$ cat src/rtl/io_responder_pkg.sv
// Shared constants for the I/O responder: window base, register offsets, control/status bit positions.
package io_responder_pkg;

    localparam logic [15:0] IO_BASE_ADDR_DEF = 16'hFF00;

    typedef enum logic [2:0] {
        OFF_GPIO_OUT = 3'd0,
        OFF_GPIO_IN  = 3'd1,
        OFF_TCOUNT   = 3'd2,
        OFF_TRELOAD  = 3'd3,
        OFF_TCTRL    = 3'd4,
        OFF_STATUS   = 3'd5,
        OFF_RSVD6    = 3'd6,
        OFF_RSVD7    = 3'd7
    } reg_off_e;

    localparam int TCTRL_EN_BIT     = 0;
    localparam int TCTRL_AUTO_BIT   = 1;
    localparam int TCTRL_IRQ_EN_BIT = 2;
    localparam int TCTRL_PS_LSB     = 8;
    localparam int STATUS_TOV_BIT   = 0;

    typedef struct packed {
        logic [7:0] prescale;
        logic       irq_en;
        logic       auto_rld;
        logic       en;
    } tctrl_t;

    // Byte-lane merge for strobed register writes.
    function automatic logic [15:0] merge_bytes(input logic [15:0] old_val,
                                                input logic [15:0] new_val,
                                                input logic        be0,
                                                input logic        be1);
        logic [15:0] r;
        r       = old_val;
        if (be0) r[7:0]  = new_val[7:0];
        if (be1) r[15:8] = new_val[15:8];
        return r;
    endfunction

    function automatic logic [15:0] tctrl_word(input tctrl_t t);
        logic [15:0] w;
        w                   = 16'h0000;
        w[TCTRL_EN_BIT]     = t.en;
        w[TCTRL_AUTO_BIT]   = t.auto_rld;
        w[TCTRL_IRQ_EN_BIT] = t.irq_en;
        w[TCTRL_PS_LSB +: 8] = t.prescale;
        return w;
    endfunction

endpackage

$ cat src/rtl/io_responder_if.sv
// CPU-side bus of the I/O responder; master = CPU bus interface, slave = responder.
interface io_responder_if;
    logic        BUS_RD;
    logic        BUS_WR0;
    logic        BUS_WR1;
    logic [15:0] BUS_ADDR;
    logic [15:0] BUS_WDATA;
    logic [15:0] BUS_RDATA;
    logic        SEL;

    modport master (
        output BUS_RD, BUS_WR0, BUS_WR1, BUS_ADDR, BUS_WDATA,
        input  BUS_RDATA, SEL
    );

    modport slave (
        input  BUS_RD, BUS_WR0, BUS_WR1, BUS_ADDR, BUS_WDATA,
        output BUS_RDATA, SEL
    );
endinterface

$ cat src/rtl/io_timer.sv
// Prescaled down-counter with reload; o_terminal pulses on a zero-count tick not overridden by a count write.
module io_timer
    import io_responder_pkg::*;
(
    input  logic        i_clk,
    input  logic        i_rst_n,
    input  logic        i_en,
    input  logic        i_auto,
    input  logic [7:0]  i_prescale,
    input  logic        i_pre_clr,
    input  logic        i_cnt_wr0,
    input  logic        i_cnt_wr1,
    input  logic        i_rld_wr0,
    input  logic        i_rld_wr1,
    input  logic [15:0] i_wdata,
    output logic [15:0] o_tcount,
    output logic [15:0] o_treload,
    output logic        o_terminal
);

    logic [7:0]  r_pre;
    logic [15:0] r_tcount;
    logic [15:0] r_treload;
    logic        w_tick;
    logic        w_cnt_wr;

    assign w_tick     = i_en && (r_pre == i_prescale);
    assign w_cnt_wr   = i_cnt_wr0 | i_cnt_wr1;
    // A count write in the terminal cycle swallows the terminal event entirely.
    assign o_terminal = w_tick && (r_tcount == 16'h0000) && !w_cnt_wr;

    always_ff @(posedge i_clk or negedge i_rst_n) begin
        if (!i_rst_n) begin
            r_pre <= 8'h00;
        end else if (w_cnt_wr || i_pre_clr) begin
            r_pre <= 8'h00;
        end else if (i_en) begin
            r_pre <= w_tick ? 8'h00 : r_pre + 8'h01;
        end
    end

    always_ff @(posedge i_clk or negedge i_rst_n) begin
        if (!i_rst_n) begin
            r_tcount <= 16'h0000;
        end else if (w_cnt_wr) begin
            r_tcount <= merge_bytes(r_tcount, i_wdata, i_cnt_wr0, i_cnt_wr1);
        end else if (w_tick) begin
            if (r_tcount != 16'h0000)
                r_tcount <= r_tcount - 16'h0001;
            else if (i_auto)
                r_tcount <= r_treload;
        end
    end

    always_ff @(posedge i_clk or negedge i_rst_n) begin
        if (!i_rst_n) begin
            r_treload <= 16'h0000;
        end else if (i_rld_wr0 || i_rld_wr1) begin
            r_treload <= merge_bytes(r_treload, i_wdata, i_rld_wr0, i_rld_wr1);
        end
    end

    assign o_tcount  = r_tcount;
    assign o_treload = r_treload;

endmodule

$ cat src/rtl/io_responder.sv
// 16-byte memory-mapped I/O window: GPIO out/in, interval timer, status with read-to-clear overflow flag.
// Reads are combinational; writes take effect on the strobed posedge.
module io_responder
    import io_responder_pkg::*;
#(
    parameter logic [15:0] BASE_ADDR = IO_BASE_ADDR_DEF
)(
    input  logic           CLK,
    input  logic           RESET_N,
    io_responder_if.slave  bus,
    input  logic [15:0]    GPIO_IN,
    output logic [15:0]    GPIO_OUT,
    output logic           IRQ
);

    logic        w_sel;
    reg_off_e    w_off;
    logic        w_wr0;
    logic        w_wr1;
    logic        w_unused;

    logic [15:0] r_gpio_out;
    logic [15:0] r_gin_meta;
    logic [15:0] r_gin_sync;
    tctrl_t      r_tctrl;
    logic        r_tov;
    logic        r_rd_prev;

    logic        w_tctrl_wr0;
    logic        w_tctrl_wr1;
    logic        w_pre_clr;
    logic        w_tov_clr;
    logic        w_terminal;
    logic [15:0] w_tcount;
    logic [15:0] w_treload;
    logic [15:0] w_rdata;

    assign w_sel    = (bus.BUS_ADDR[15:4] == BASE_ADDR[15:4]);
    assign w_off    = reg_off_e'(bus.BUS_ADDR[3:1]);
    assign w_wr0    = w_sel & bus.BUS_WR0;
    assign w_wr1    = w_sel & bus.BUS_WR1;
    assign w_unused = bus.BUS_ADDR[0];

    assign w_tctrl_wr0 = w_wr0 && (w_off == OFF_TCTRL);
    assign w_tctrl_wr1 = w_wr1 && (w_off == OFF_TCTRL);
    assign w_pre_clr   = w_tctrl_wr0 && bus.BUS_WDATA[TCTRL_EN_BIT] && !r_tctrl.en;

    // Clear on an explicit write-one or on the first posedge of a held STATUS read.
    assign w_tov_clr = (w_wr0 && (w_off == OFF_STATUS) && bus.BUS_WDATA[STATUS_TOV_BIT]) ||
                       (w_sel && bus.BUS_RD && !r_rd_prev && (w_off == OFF_STATUS));

    io_timer u_timer (
        .i_clk      (CLK),
        .i_rst_n    (RESET_N),
        .i_en       (r_tctrl.en),
        .i_auto     (r_tctrl.auto_rld),
        .i_prescale (r_tctrl.prescale),
        .i_pre_clr  (w_pre_clr),
        .i_cnt_wr0  (w_wr0 && (w_off == OFF_TCOUNT)),
        .i_cnt_wr1  (w_wr1 && (w_off == OFF_TCOUNT)),
        .i_rld_wr0  (w_wr0 && (w_off == OFF_TRELOAD)),
        .i_rld_wr1  (w_wr1 && (w_off == OFF_TRELOAD)),
        .i_wdata    (bus.BUS_WDATA),
        .o_tcount   (w_tcount),
        .o_treload  (w_treload),
        .o_terminal (w_terminal)
    );

    always_ff @(posedge CLK or negedge RESET_N) begin
        if (!RESET_N) begin
            r_gpio_out <= 16'h0000;
        end else if (w_off == OFF_GPIO_OUT) begin
            r_gpio_out <= merge_bytes(r_gpio_out, bus.BUS_WDATA, w_wr0, w_wr1);
        end
    end

    always_ff @(posedge CLK or negedge RESET_N) begin
        if (!RESET_N) begin
            r_gin_meta <= 16'h0000;
            r_gin_sync <= 16'h0000;
            r_rd_prev  <= 1'b0;
        end else begin
            r_gin_meta <= GPIO_IN;
            r_gin_sync <= r_gin_meta;
            r_rd_prev  <= bus.BUS_RD;
        end
    end

    // One-shot expiry clears EN even if the same cycle writes TCTRL.
    always_ff @(posedge CLK or negedge RESET_N) begin
        if (!RESET_N) begin
            r_tctrl <= '0;
        end else begin
            if (w_tctrl_wr0) begin
                r_tctrl.en       <= bus.BUS_WDATA[TCTRL_EN_BIT];
                r_tctrl.auto_rld <= bus.BUS_WDATA[TCTRL_AUTO_BIT];
                r_tctrl.irq_en   <= bus.BUS_WDATA[TCTRL_IRQ_EN_BIT];
            end
            if (w_tctrl_wr1) begin
                r_tctrl.prescale <= bus.BUS_WDATA[TCTRL_PS_LSB +: 8];
            end
            if (w_terminal && !r_tctrl.auto_rld) begin
                r_tctrl.en <= 1'b0;
            end
        end
    end

    always_ff @(posedge CLK or negedge RESET_N) begin
        if (!RESET_N) begin
            r_tov <= 1'b0;
        end else if (w_terminal) begin
            r_tov <= 1'b1;
        end else if (w_tov_clr) begin
            r_tov <= 1'b0;
        end
    end

    always_comb begin
        w_rdata = 16'h0000;
        if (w_sel && bus.BUS_RD) begin
            case (w_off)
                OFF_GPIO_OUT: w_rdata = r_gpio_out;
                OFF_GPIO_IN:  w_rdata = r_gin_sync;
                OFF_TCOUNT:   w_rdata = w_tcount;
                OFF_TRELOAD:  w_rdata = w_treload;
                OFF_TCTRL:    w_rdata = tctrl_word(r_tctrl);
                OFF_STATUS:   w_rdata[STATUS_TOV_BIT] = r_tov;
                default:      w_rdata = 16'h0000;
            endcase
        end
    end

    assign bus.BUS_RDATA = w_rdata;
    assign bus.SEL       = w_sel;
    assign GPIO_OUT      = r_gpio_out;
    assign IRQ           = r_tov & r_tctrl.irq_en;

endmodule

$ cat src/flat_wrapper.sv
// flat-port wrapper written by rule: the top's interface ports become plain ports
module io_responder_flat import io_responder_pkg::*;
#(
    parameter logic [15:0] BASE_ADDR = IO_BASE_ADDR_DEF
)
  (CLK, RESET_N, GPIO_IN, GPIO_OUT, IRQ, bus_BUS_RD, bus_BUS_WR0, bus_BUS_WR1, bus_BUS_ADDR, bus_BUS_WDATA, bus_BUS_RDATA, bus_SEL);
  io_responder_if bus_i ();
  input  logic CLK;
  input  logic RESET_N;
  input  logic [15:0] GPIO_IN;
  output logic [15:0] GPIO_OUT;
  output logic IRQ;
  input wire logic [$bits(bus_i.BUS_RD)-1:0] bus_BUS_RD;
  input wire logic [$bits(bus_i.BUS_WR0)-1:0] bus_BUS_WR0;
  input wire logic [$bits(bus_i.BUS_WR1)-1:0] bus_BUS_WR1;
  input wire logic [$bits(bus_i.BUS_ADDR)-1:0] bus_BUS_ADDR;
  input wire logic [$bits(bus_i.BUS_WDATA)-1:0] bus_BUS_WDATA;
  output wire logic [$bits(bus_i.BUS_RDATA)-1:0] bus_BUS_RDATA;
  output wire logic [$bits(bus_i.SEL)-1:0] bus_SEL;
  assign bus_i.BUS_RD = bus_BUS_RD;
  assign bus_i.BUS_WR0 = bus_BUS_WR0;
  assign bus_i.BUS_WR1 = bus_BUS_WR1;
  assign bus_i.BUS_ADDR = bus_BUS_ADDR;
  assign bus_i.BUS_WDATA = bus_BUS_WDATA;
  assign bus_BUS_RDATA = bus_i.BUS_RDATA;
  assign bus_SEL = bus_i.SEL;
  io_responder #(.BASE_ADDR(BASE_ADDR)) u_core (.CLK(CLK), .RESET_N(RESET_N), .bus(bus_i), .GPIO_IN(GPIO_IN), .GPIO_OUT(GPIO_OUT), .IRQ(IRQ));
endmodule
$ cat config.mk
export PLATFORM = ihp-sg13g2
export DESIGN_NAME = io_responder_flat
export DESIGN_NICKNAME = d
export VERILOG_FILES = /design/src/rtl/io_responder_pkg.sv /design/src/rtl/io_responder_if.sv /design/src/rtl/io_timer.sv /design/src/rtl/io_responder.sv /design/src/flat_wrapper.sv
export SDC_FILE = /design/constraint.sdc
export NUM_CORES = 1
export LEC_CHECK = 0
export BUFFER_PORTS_ARGS = -buffer_cell sg13g2_buf_2
export CAP_MARGIN = 20
export CORE_AREA = 22 22 175 178
export CTS_BUF_LIST = sg13g2_buf_4 sg13g2_buf_8
export DETAILED_ROUTE_END_ITERATION = 16
export DIE_AREA = 0 0 197 200
export SLEW_MARGIN = 20
export SYNTH_ARGS = -nofsm -noshare
export SYNTH_HDL_FRONTEND = slang
export SYNTH_HIERARCHICAL = 1
export SYNTH_SLANG_ARGS = --single-unit
$ cat constraint.sdc
create_clock -name CLK -period 1.8 [get_ports CLK]
set_input_delay 0.09 -clock CLK [delete_from_list [all_inputs] [get_ports CLK]]
set_output_delay 0.09 -clock CLK [all_outputs]
set_load 0.02 [all_outputs]
==> results of run 1 <==
-- stage by stage --
step,worst slack [ns],instances,util
2_1_floorplan,0.1052,469,-
3_3_place_gp,0.1480,576,0.4249
3_5_place_dp,0.09174,576,0.4249
4_1_cts,0.2391,621,0.4561
5_1_grt,0.1173,621,0.4561
6_report,0.2066,621,0.4561
-- final cells by class --
cell class | instances | area [sq um] | share of cell area
Inverter | 18 | 97.98 | 0.009080
Timing Repair Buffer | 151 | 1404 | 0.1302
Clock inverter | 11 | 59.88 | 0.005549
Multi-Input combinational cell | 323 | 3879 | 0.3595
Clock buffer | 17 | 401.0 | 0.03716
Sequential cell | 101 | 4948 | 0.4586
-- registers in the layout, summed over array words and instances, names as in the netlist --
signal,count
u_core/u_timer/o_treload,16
u_core/r_rd_prev,1
u_core/r_tov,1
u_core/u_timer/r_pre,8
u_core/r_tctrl,11
u_core/r_gin_sync,16
u_core/r_gin_meta,16
u_core/GPIO_OUT,16
u_core/u_timer/o_tcount,16
-- routing by layer --
layer	global-route usage	up-vias	wire, microns
Metal1	-	2046	-
Metal2	0.1770	1904	10610
Metal3	0.1036	88	8240
Metal4	0.0005766	2	339
Metal5	0	-	5
-- where the power goes --
part	switching [mW]	total [mW]	internal, mW
sequential	0.00601	3.02	3.01
combinational	0.0995	0.197	0.0979
clock	0.566	1.27	0.707
total	0.672	4.49	3.82
-- repair_timing --
action / CTS / global route
hold endpoints to repair: 17 / 0
hold buffers: 17 / 0
resized for setup: 0 / 0
-- kinds of logic (layout without fill, tap and decap cells) --
family                    Yosys count  after routing
muxes                              65             65
xor gates and xnor gates           16             16
DFF                               101            101
AOI/OAI and AO/OA                  78             78
buffers and inverters              45            197
and+or+nand+nor                   164            164
-- final timing paths --
check	to	cells after the start
max in group asynchronous	u_core/u_timer/o_treload[13]	3
min	u_core/u_timer/o_treload[3]	2
min in group asynchronous	u_core/u_timer/o_treload[3]	2
max	u_core/u_timer/o_tcount[11]	6
min reg2reg	u_core/r_gin_sync[12]	0
max reg2reg	u_core/u_timer/o_tcount[11]	6
-- cell usage in the layout (no fill, tap or decap), drive strengths merged, types with 8 or more instances in the layout --
cell | synthesis | layout
nor2 | 27 | 27
a221oi | 9 | 9
a21oi | 17 | 17
dfrbpq | 101 | 101
buf | 27 | 151
o21ai | 40 | 40
inv | 18 | 29
mux2 | 59 | 59
nand2b | 27 | 27
nor2b | 11 | 11
nand2 | 24 | 24
dlygate4sd3 | 0 | 17
xnor2 | 10 | 10
nor4 | 10 | 10
nor3 | 21 | 21
nand3 | 8 | 8
==> summary.txt, run 1 <==
Status
  • Status: finished with violations
  • Violated checks: fanout limit

Timing
  • Final Hold Viols: 0
  • Max-slew headroom: 0.8264
  • Clk_skew: between 0.004 and 0.005 ns
  • Tightest Pin Transition: about 0.44 ns
  • Max-fanout violation count: 1
  • Fin crit period: ~1.6 ns
  • Final worst path period share: 0.8852
  • RSZ-0062 raised after global routing: false
  • Fmax: 0.6276 GHz
  • Final max-slew violation count: 0
  • Setup TNS: 0 ns
  • Setup Viol. Count Final: 0
  • Min Hold Slack: between 0.06 and 0.07 ns

Worst hold path
  • Hold crit path type: input pin to register
  • Hold Path Origin: bus_BUS_WDATA[3]

Critical path
  • CP peak stage delay: about 0.35 ns
  • CP arrival: about 1.7 ns
  • Setup crit start: u_core/u_timer/o_tcount[0]
  • Max FO, Critical Path: 7
  • Startpoint type of the worst setup path: register
  • Worst setup EP type: register
  • Buf/Inv on CP: 0
  • CP max-delay cell: nand4_1
  • Crit path cell chain: nor4_2 -> nand4_1 -> or2_1 -> a21oi_2 -> a22oi_1 -> a21o_1
  • Reg-to-Reg Start: u_core/u_timer/o_tcount[0]
  • Critical setup path kind: register to register
  • CP required: ~1.9 ns
  • Flop2flop setup slack: ~0.21 ns
  • CP top delay family: simple AND/OR/NAND/NOR gates

Place
  • Hpwl dp: 15060 microns
  • Port bufs: 85
  • Placed cell area: roughly 10000 sq um
  • Final GP Congestion: between 0.5 and 0.6

Layout
  • Share of cells above drive strength 1: 0.1739
  • Area Overhead vs Synth: 17.25%
  • Cell area after layout: roughly 11000 sq um
  • Fill count: between 1000 and 1500
  • Fin nets: 665
  • Ant. Diodes: 0

CTS
  • Clk buf depth: 2
  • H-tree levels: 4
  • Worst-path clk slew: ~0.030 ns
  • Total setup buffers inserted after CTS: 0
  • TritonCTS clock tree: done
  • Clock root buffer master: buf_8
  • CTS buffer count: 17
  • Clock Sinks: 101
  • Worst-skew pair later-pin latency: 0.24 ns

Global routing
  • First-pass GRT wire length: roughly 30000 microns
  • Aggregate global routing overflow: 0
  • Initial antenna violation count: 0
  • Number of global-route vias before repair: roughly 4200
  • Largest net degree at the start of global routing: 17
  • GRT Total Usage: 0.06802

Yosys
  • Post-synth top flop: dfrbpq_1
  • Yosys reg bits: just over 100
  • Simple-Gate Fraction of Synth Area: 0.1688
  • Sequential cell area fraction in the yosys report: 0.5377
  • Synth unique cells: 33
  • Cells after Synth: 469
  • Yosys warning total: 5
  • XOR/XNOR Fraction of Synth Area: 0.02524
  • Syn nets: between 500 and 600
  • Syn avg cell area: 19.62 sq um
  • Most frequent cell after synthesis: dfrbpq_1
  • Combinational family with the most area after synthesis: simple AND/OR/NAND/NOR gates
  • Synth top cells by count: dfrbpq_1 (101), mux2_1 (59), o21ai_1 (40)
  • Cell Area, Synth: 9203 sq um
  • Top cells by area, synth: dfrbpq_1 (54%), mux2_1 (12%), o21ai_1 (3.9%), nand2b_1 (2.7%), mux4_1 (2.5%)
  • Top cell type's share of synthesized area: 0.5377
  • Mux contribution to synthesized area: 0.1412
  • Post-synth top area cell: dfrbpq_1
  • Compound-gate portion of the synthesized area: 0.08633

Floorplan
  • Die Y: approximately 200 microns
  • Initial Utilization: 0.3890
  • Row cnt: just over 40
  • Core area: between 20000 and 25000 sq um
  • Die area: between 30000 and 40000 sq um
  • TAP cells: 0
  • Number of I/O pins: just under 90
  • Die width: between 150 and 200 microns

Run
  • Max-cap violations: 0

Routing
  • Drt drc: 0
  • Remaining antenna violation count: 0
  • DR pass1 iterations: 4
  • DRT iter0 DRCs: 272
  • Via count: approximately 4000
  • Detailed Route WL: around 19000 microns
  • Routed WL per cell: 30.90 microns
  • Vias/cell: 6.506

Power and ir drop
  • Pleak: between 800 and 900 nW
  • Peak VDD IR: approximately 6.0 mV
  • Power per cell area: around 420 nW/um^2
  • Power Total: between 4 and 5 mW
(Power assumes the default switching activity.)
==> run 2, diff against run 1 <==
- CORE_AREA: 22 22 175 178 -> 20 20 173 176
- DIE_AREA: 0 0 197 200 -> 0 0 193 196
- MAX_ROUTING_LAYER: not set -> Metal4
==> run 2 against run 1 <==
The run still ends with fanout limit unresolved. Sequential power about the same. Clock skew increased by 0.00056 ns. Clock-buffer cell count unchanged. Power about the same. Sequential share of layout area unchanged. Final cell count decreased by 0.16%. Design area unchanged. Global-route usage increased by 2.7 points. Critical path depth unchanged. Via count decreased by 0.64%. Utilization increased by 1.1 points. Flip-flop and latch count unchanged.
==> summary.txt, run 2 (synthesis results as in run 1) <==
Power and ir drop
  • Switching share of power: 0.1497 (about the same)
  • Power per cell area: 416.3 nW/um^2 (about the same)
  • Internal: 3.819 mW (about the same)
  • Clock power frac: 0.284 (about the same)
  • Peak VDD IR: 12.74 mV (+110%)
  • Pleak: 827.7 nW (-4.4%)
  • Reg power frac: 0.672 (about the same)
  • Power Total: 4.492 mW (about the same)
  • NetSw: 0.6726 mW (+0.11%)
  • Combinational power share: 0.044 (about the same)

Timing
  • Setup Viol. Count Final: 0 (unchanged)
  • Max-fanout violation count: 1 (unchanged)
  • Tightest Pin Transition: 0.4618 ns (+0.02656 ns)
  • Fmax: 0.6351 GHz (+1.2%)
  • Clk_skew: 0.004739 ns (+0.0005633 ns)
  • Setup TNS: 0 ns (unchanged)
  • Fin crit period: 1.575 ns (-0.01886 ns)
  • Max-slew headroom: 0.8158 (-0.01059)
  • Final Hold Viols: 0 (unchanged)
  • Final max-slew violation count: 0 (unchanged)
  • Min Hold Slack: 0.06906 ns (+0.009031 ns)
  • RSZ-0062 raised after global routing: false
  • Final worst path period share: 0.8747 (-0.01048)

Worst hold path
  • Hold crit path type: input pin to register
  • Hold Path Origin: bus_BUS_WDATA[7]

Routing
  • Vias/cell: 6.474 (-0.48%)
  • Drt drc: 0 (unchanged)
  • Via count: 4014 (-0.64%)
  • Detailed Route WL: 18980 microns (-1.1%)
  • DR pass1 iterations: 4 (unchanged)
  • DRT iter0 DRCs: 221 (-19%)
  • Routed WL per cell: 30.62 microns (-0.92%)
  • Remaining antenna violation count: 0 (unchanged)

Floorplan
  • Number of I/O pins: 87 (unchanged)
  • Die area: 37830 sq um (-4.0%)
  • TAP cells: 0 (unchanged)
  • Core area: 23080 sq um (-2.4%)
  • Die Y: 196 microns (-2.0%)
  • Initial Utilization: 0.3987 (+0.009725)
  • Row cnt: 40 (-2.4%)
  • Die width: 193 microns (-2.0%)

Critical path
  • Flop2flop setup slack: 0.23 ns (+0.02 ns)
  • Critical setup path kind: register to register
  • Setup crit start: u_core/u_timer/o_tcount[0]
  • Reg-to-Reg Start: u_core/u_timer/o_tcount[0]
  • Worst setup EP type: register
  • Max FO, Critical Path: 7 (unchanged)
  • Startpoint type of the worst setup path: register
  • CP arrival: 1.69 ns (-0.03 ns)
  • CP required: 1.92 ns (about the same)

Layout
  • Fill count: 1350 (-2.2%)
  • Register area: 4948 sq um (unchanged)
  • Most common cell after layout, fill and taps aside: dfrbpq_1
  • Ant. Diodes: 0 (unchanged)
  • Fin nets: 664 (-0.15%)
  • Area Overhead vs Synth: 17.25% (unchanged)
  • Share of cells above drive strength 1: 0.1806 (+0.006732)
  • Cell area after layout: 10790 sq um (unchanged)
  • Multi-input combinational cell area: 3879 sq um (unchanged)
  • Commonest cells after routing, fill and taps aside: dfrbpq_1 (101), buf_2 (89), mux2_1 (59)

Global routing
  • First-pass GRT wire length: 29580 microns (-1.3%)
  • Largest net degree at the start of global routing: 17 (unchanged)
  • GRT Total Usage: 0.09491 (+0.02688)
  • Initial antenna violation count: 0 (unchanged)
  • Number of global-route vias before repair: 4241 (+0.17%)
  • Aggregate global routing overflow: 0 (unchanged)

CTS
  • CTS buffer count: 17 (unchanged)
  • H-tree levels: 4 (unchanged)
  • Clock Sinks: 101 (unchanged)
  • Worst-path clk slew: 0.03 ns (about the same)
  • Clk buf depth: 2 (unchanged)
  • Total setup buffers inserted after CTS: 0 (unchanged)
  • TritonCTS clock tree: done
  • Worst-skew pair later-pin latency: 0.23 ns (about the same)
  • Clock root buffer master: buf_8
  • CTS resizes: 0 (unchanged)

Place
  • Hpwl dp: 14890 microns (-1.1%)
  • Port bufs: 85 (unchanged)
  • Placed cell area: 10050 sq um (unchanged)
  • Final GP Congestion: 0.6192 (+16%)

Status
  • Violated checks: fanout limit
  • Status: finished with violations

Run
  • Max-cap violations: 0 (unchanged)
## run 2: cell types whose count changed in the layout (fill, tap and decap cells not counted)
cell | before | now
buf_1 | 49 | 44
buf_2 | 85 | 89
## run 2: final timing paths
kind / depth (start not counted) / end
min reg2reg: 0 / u_core/r_gin_sync[6]
min: 2 / u_core/u_timer/o_treload[7]
max in group asynchronous: 3 / u_core/r_gin_sync[13]
max: 6 / u_core/u_timer/o_tcount[11]
max reg2reg: 6 / u_core/u_timer/o_tcount[11]
min in group asynchronous: 1 / u_core/r_gin_meta[5]
## run 2: per-stage QoR
stage               setup WS, ns  std cells    util
floorplan                 0.1052        469       -
global placement          0.1520        575  0.4355
detailed placement       0.07975        575  0.4355
CTS                       0.2101        620  0.4675
global route             0.09390        620  0.4675
finish                    0.2255        620  0.4675
## run 2: worst max-delay path, cell delays in order, from the launching register on
cell      delay, ns
dfrbpq_1       0.24
nor4_2         0.25
nand4_1        0.33
or2_1          0.23
a21oi_2        0.18
a22oi_1        0.11
a21o_1         0.11
## run 2: area by class of cell
type                       count  share of cell area
sequential                   101              0.4586
multi-input combinational    323              0.3595
timing repair buffer         150              0.1302
clock buffer                  17             0.03716
inverter                      18            0.009080
clock inverter                11            0.005549
## run 2: repair_timing
item                       in CTS  in global routing
hold endpoints to repair       17                  0
hold buffers                   17                  0
setup endpoints to repair       0                  0
## run 2: power by group through the flow
stage	clock network, mW	logic [mW]	registers [mW]
3_5_place_dp	0	0.176	3.05
2_1_floorplan	0	0.0726	3.05
6_report	1.27	0.198	3.02
4_1_cts	1.30	0.199	3.02
3_3_place_gp	0	0.173	3.05
5_1_grt	1.38	0.217	3.02
## run 2: per-layer routing
metal / up-vias / track usage / wire (microns)
Metal1: 2045 / - / -
Metal2: 1903 / 0.1711 / 10290
Metal3: 66 / 0.1098 / 8306
Metal4: 0 / 0 / 385
Metal5: - / - / 0
==> run 3, diff against run 2 <==
- CORE_AREA: 20 20 173 176 -> 20 20 170 173
- DIE_AREA: 0 0 193 196 -> 0 0 190 193
- RECOVER_POWER: not set -> 50
==> run 3 against run 2 <==
The flow still finishes with violations (fanout limit). Sequential share of layout area decreased by 0.070 points. Fmax decreased by 0.38%. Routed wire length rose by 1.1%. Via count up 0.47%. Non-clock buffer count up 5. Flip-flop and latch count unchanged. Final cell count rose by 0.81%. First-iteration DRC count rose by 1.4%. Critical path depth unchanged. Clock power about the same. Setup slack worse by 0.0061 ns. Critical path type unchanged. Largest cell class unchanged.
==> summary.txt, run 3 (synthesis results as in run 1) <==
Layout
  • Register area: 4948 sq um (unchanged)
  • Area Overhead vs Synth: 17.43%
  • Fill count: 1272 (-5.8%)
  • Multi-input combinational cell area: 3879 sq um (unchanged)
  • Most common cell after layout, fill and taps aside: dfrbpq_1
  • Fin nets: 669 (+0.75%)
  • Commonest cells after routing, fill and taps aside: dfrbpq_1 (101), buf_2 (78), buf_1 (60)
  • Final design utilization: 0.4895 (+0.02195)
  • Ant. Diodes: 0 (unchanged)
  • Cell area after layout: 10810 sq um (+0.15%)
  • Share of cells above drive strength 1: 0.1616 (-0.01905)

Worst hold path
  • Hold Crit Depth: 3 (+1)
  • Hold Path Origin: bus_BUS_WDATA[15]
  • Hold crit path type: input pin to register
  • Hold EP: u_core/u_timer/o_treload[15]

Power and ir drop
  • Combinational power share: 0.044 (about the same)
  • Pleak: 761.3 nW (-8.0%)
  • Reg power frac: 0.674 (+0.002)
  • Internal: 3.818 mW (about the same)
  • Power Total: 4.479 mW (-0.28%)
  • Clock power frac: 0.282 (-0.002)
  • Peak VDD IR: 6.488 mV (-49%)
  • Power per cell area: 414.5 nW/um^2 (-0.43%)
  • NetSw: 0.6602 mW (-1.8%)
  • Switching share of power: 0.1474 (-0.002345)

Critical path
  • Critical setup path kind: register to register
  • R2R depth: 6 (unchanged)
  • Reg-to-Reg Start: u_core/u_timer/r_pre[1]
  • Max FO, Critical Path: 7 (unchanged)
  • CP max-delay cell: nor4_1
  • Worst r2r dst: u_core/u_timer/o_tcount[10]
  • Setup crit start: u_core/u_timer/r_pre[1]
  • Startpoint type of the worst setup path: register
  • CP peak stage delay: 0.39 ns (+0.06 ns)
  • CP arrival: 1.69 ns (about the same)
  • Most used cell, CP: o21ai_1
  • Flop2flop setup slack: 0.22 ns (about the same)
  • Worst setup EP type: register
  • CP required: 1.91 ns (about the same)
  • Crit path cell chain: xnor2_1 -> nand4_1 -> nor4_1 -> nand3_1 -> o21ai_1 -> o21ai_1

Global routing
  • Metal4 track utilization from global routing: 0.0006203 (+0.0006203)
  • First-pass GRT wire length: 30020 microns (+1.5%)
  • GRT Total Usage: 0.1008 (+0.005931)
  • Largest net degree at the start of global routing: 17 (unchanged)
  • Number of global-route vias before repair: 4267 (+0.61%)
  • Metal3 Track Usage GR: 0.1067 (-0.003094)
  • Global Route Metal2 Usage: 0.1933 (+0.02216)
  • Most used routing layer: Metal2
  • Aggregate global routing overflow: 0 (unchanged)
  • Initial antenna violation count: 0 (unchanged)

Timing
  • Clk_skew: 0.003801 ns (-0.0009382 ns)
  • Fmax: 0.6327 GHz (-0.38%)
  • Max-slew headroom: 0.8268 (+0.01100)
  • Min Hold Slack: 0.05486 ns (-0.01420 ns)
  • Tightest Pin Transition: 0.4343 ns (-0.02760 ns)
  • RSZ-0062 raised after global routing: false
  • Setup TNS: 0 ns (unchanged)
  • Fin crit period: 1.581 ns (+0.006075 ns)
  • Final worst path period share: 0.8781 (+0.003375)
  • Setup Viol. Count Final: 0 (unchanged)
  • Final Hold Viols: 0 (unchanged)
  • Max-fanout violation count: 1 (unchanged)
  • Final max-slew violation count: 0 (unchanged)

Routing
  • Vias/cell: 6.453 (-0.33%)
  • DRT iter0 DRCs: 224 (+1.4%)
  • Detailed Route WL: 19200 microns (+1.1%)
  • Drt drc: 0 (unchanged)
  • Routed WL per cell: 30.72 microns (+0.32%)
  • DR pass1 iterations: 4 (unchanged)
  • Via count: 4033 (+0.47%)
  • Remaining antenna violation count: 0 (unchanged)

Run
  • Max-cap violations: 0 (unchanged)

CTS
  • CTS resizes: 0 (unchanged)
  • TritonCTS clock tree: done
  • Worst-skew pair later-pin latency: 0.23 ns (about the same)
  • Clock Sinks: 101 (unchanged)
  • Clk buf depth: 2 (unchanged)
  • Cts hold-fix bufs: 17 (unchanged)
  • Clock root buffer master: buf_8
  • Total setup buffers inserted after CTS: 0 (unchanged)
  • H-tree levels: 4 (unchanged)
  • CTS buffer count: 17 (unchanged)
  • Worst-path clk slew: 0.03 ns (about the same)

Floorplan
  • Row cnt: 39 (-2.5%)
  • Die width: 190 microns (-1.6%)
  • Die Y: 193 microns (-1.5%)
  • TAP cells: 0 (unchanged)
  • Number of I/O pins: 87 (unchanged)
  • Die area: 36670 sq um (-3.1%)
  • Initial Utilization: 0.4168 (+0.01809)
  • Core area: 22080 sq um (-4.3%)

Status
  • Status: finished with violations
  • Violated checks: fanout limit

Place
  • Hpwl dp: 15130 microns (+1.6%)
  • Final GP Congestion: 0.6282 (+1.5%)
  • Placed cell area: 10080 sq um (+0.31%)
  • Port bufs: 85 (unchanged)
## run 3: cell types whose count changed in the layout (fill, tap and decap cells not counted)
cell	delta
buf_2	-11
buf_1	+16
## run 3: worst max-delay path by stage
stage	slack [ns]	to
floorplan	0.11	u_core/u_timer/r_pre[7]
global placement	0.14	u_core/u_timer/r_pre[7]
detailed placement	0.08	u_core/u_timer/r_pre[7]
CTS	0.22	u_core/u_timer/o_tcount[11]
global route	0.05	u_core/u_timer/o_tcount[11]
finish	0.22	u_core/u_timer/o_tcount[10]
## run 3: power by group through the flow
stage	logic, mW	registers (mW)	clock network, mW
global route	0.214	3.02	1.37
finish	0.196	3.02	1.26
global placement	0.172	3.05	0
detailed placement	0.175	3.05	0
CTS	0.198	3.02	1.29
floorplan	0.0726	3.05	0
## run 3: worst max-delay path, delay by kind of cell (launching register included)
| family | cells | cell delay, ns |
|---|---|---|
| compound gates | 2 | 0.21 |
| xor+xnor | 1 | 0.13 |
| flops | 1 | 0.27 |
| simple gates | 3 | 0.85 |
## run 3: metal layers
layer / vias to the layer above / wire (microns)
Metal1: 2052 / -
Metal2: 1887 / 10530
Metal3: 94 / 8062
Metal4: 0 / 605
Metal5: - / 0
## run 3: area by class of cell
cell class / count / share of cell area
clock buffers: 17 / 0.03711
clock inverters: 11 / 0.005541
inverters: 18 / 0.009066
multi-input cells: 323 / 0.3590
flip-flops and latches: 101 / 0.4579
repair buffers: 155 / 0.1315
## run 3: per-stage QoR
step | worst slack, ns | std cells
after detailed placement | 0.07845 | 580
after CTS | 0.2192 | 625
after global placement | 0.1394 | 580
after floorplan | 0.1052 | 469
final | 0.2194 | 625
after global routing | 0.04574 | 625
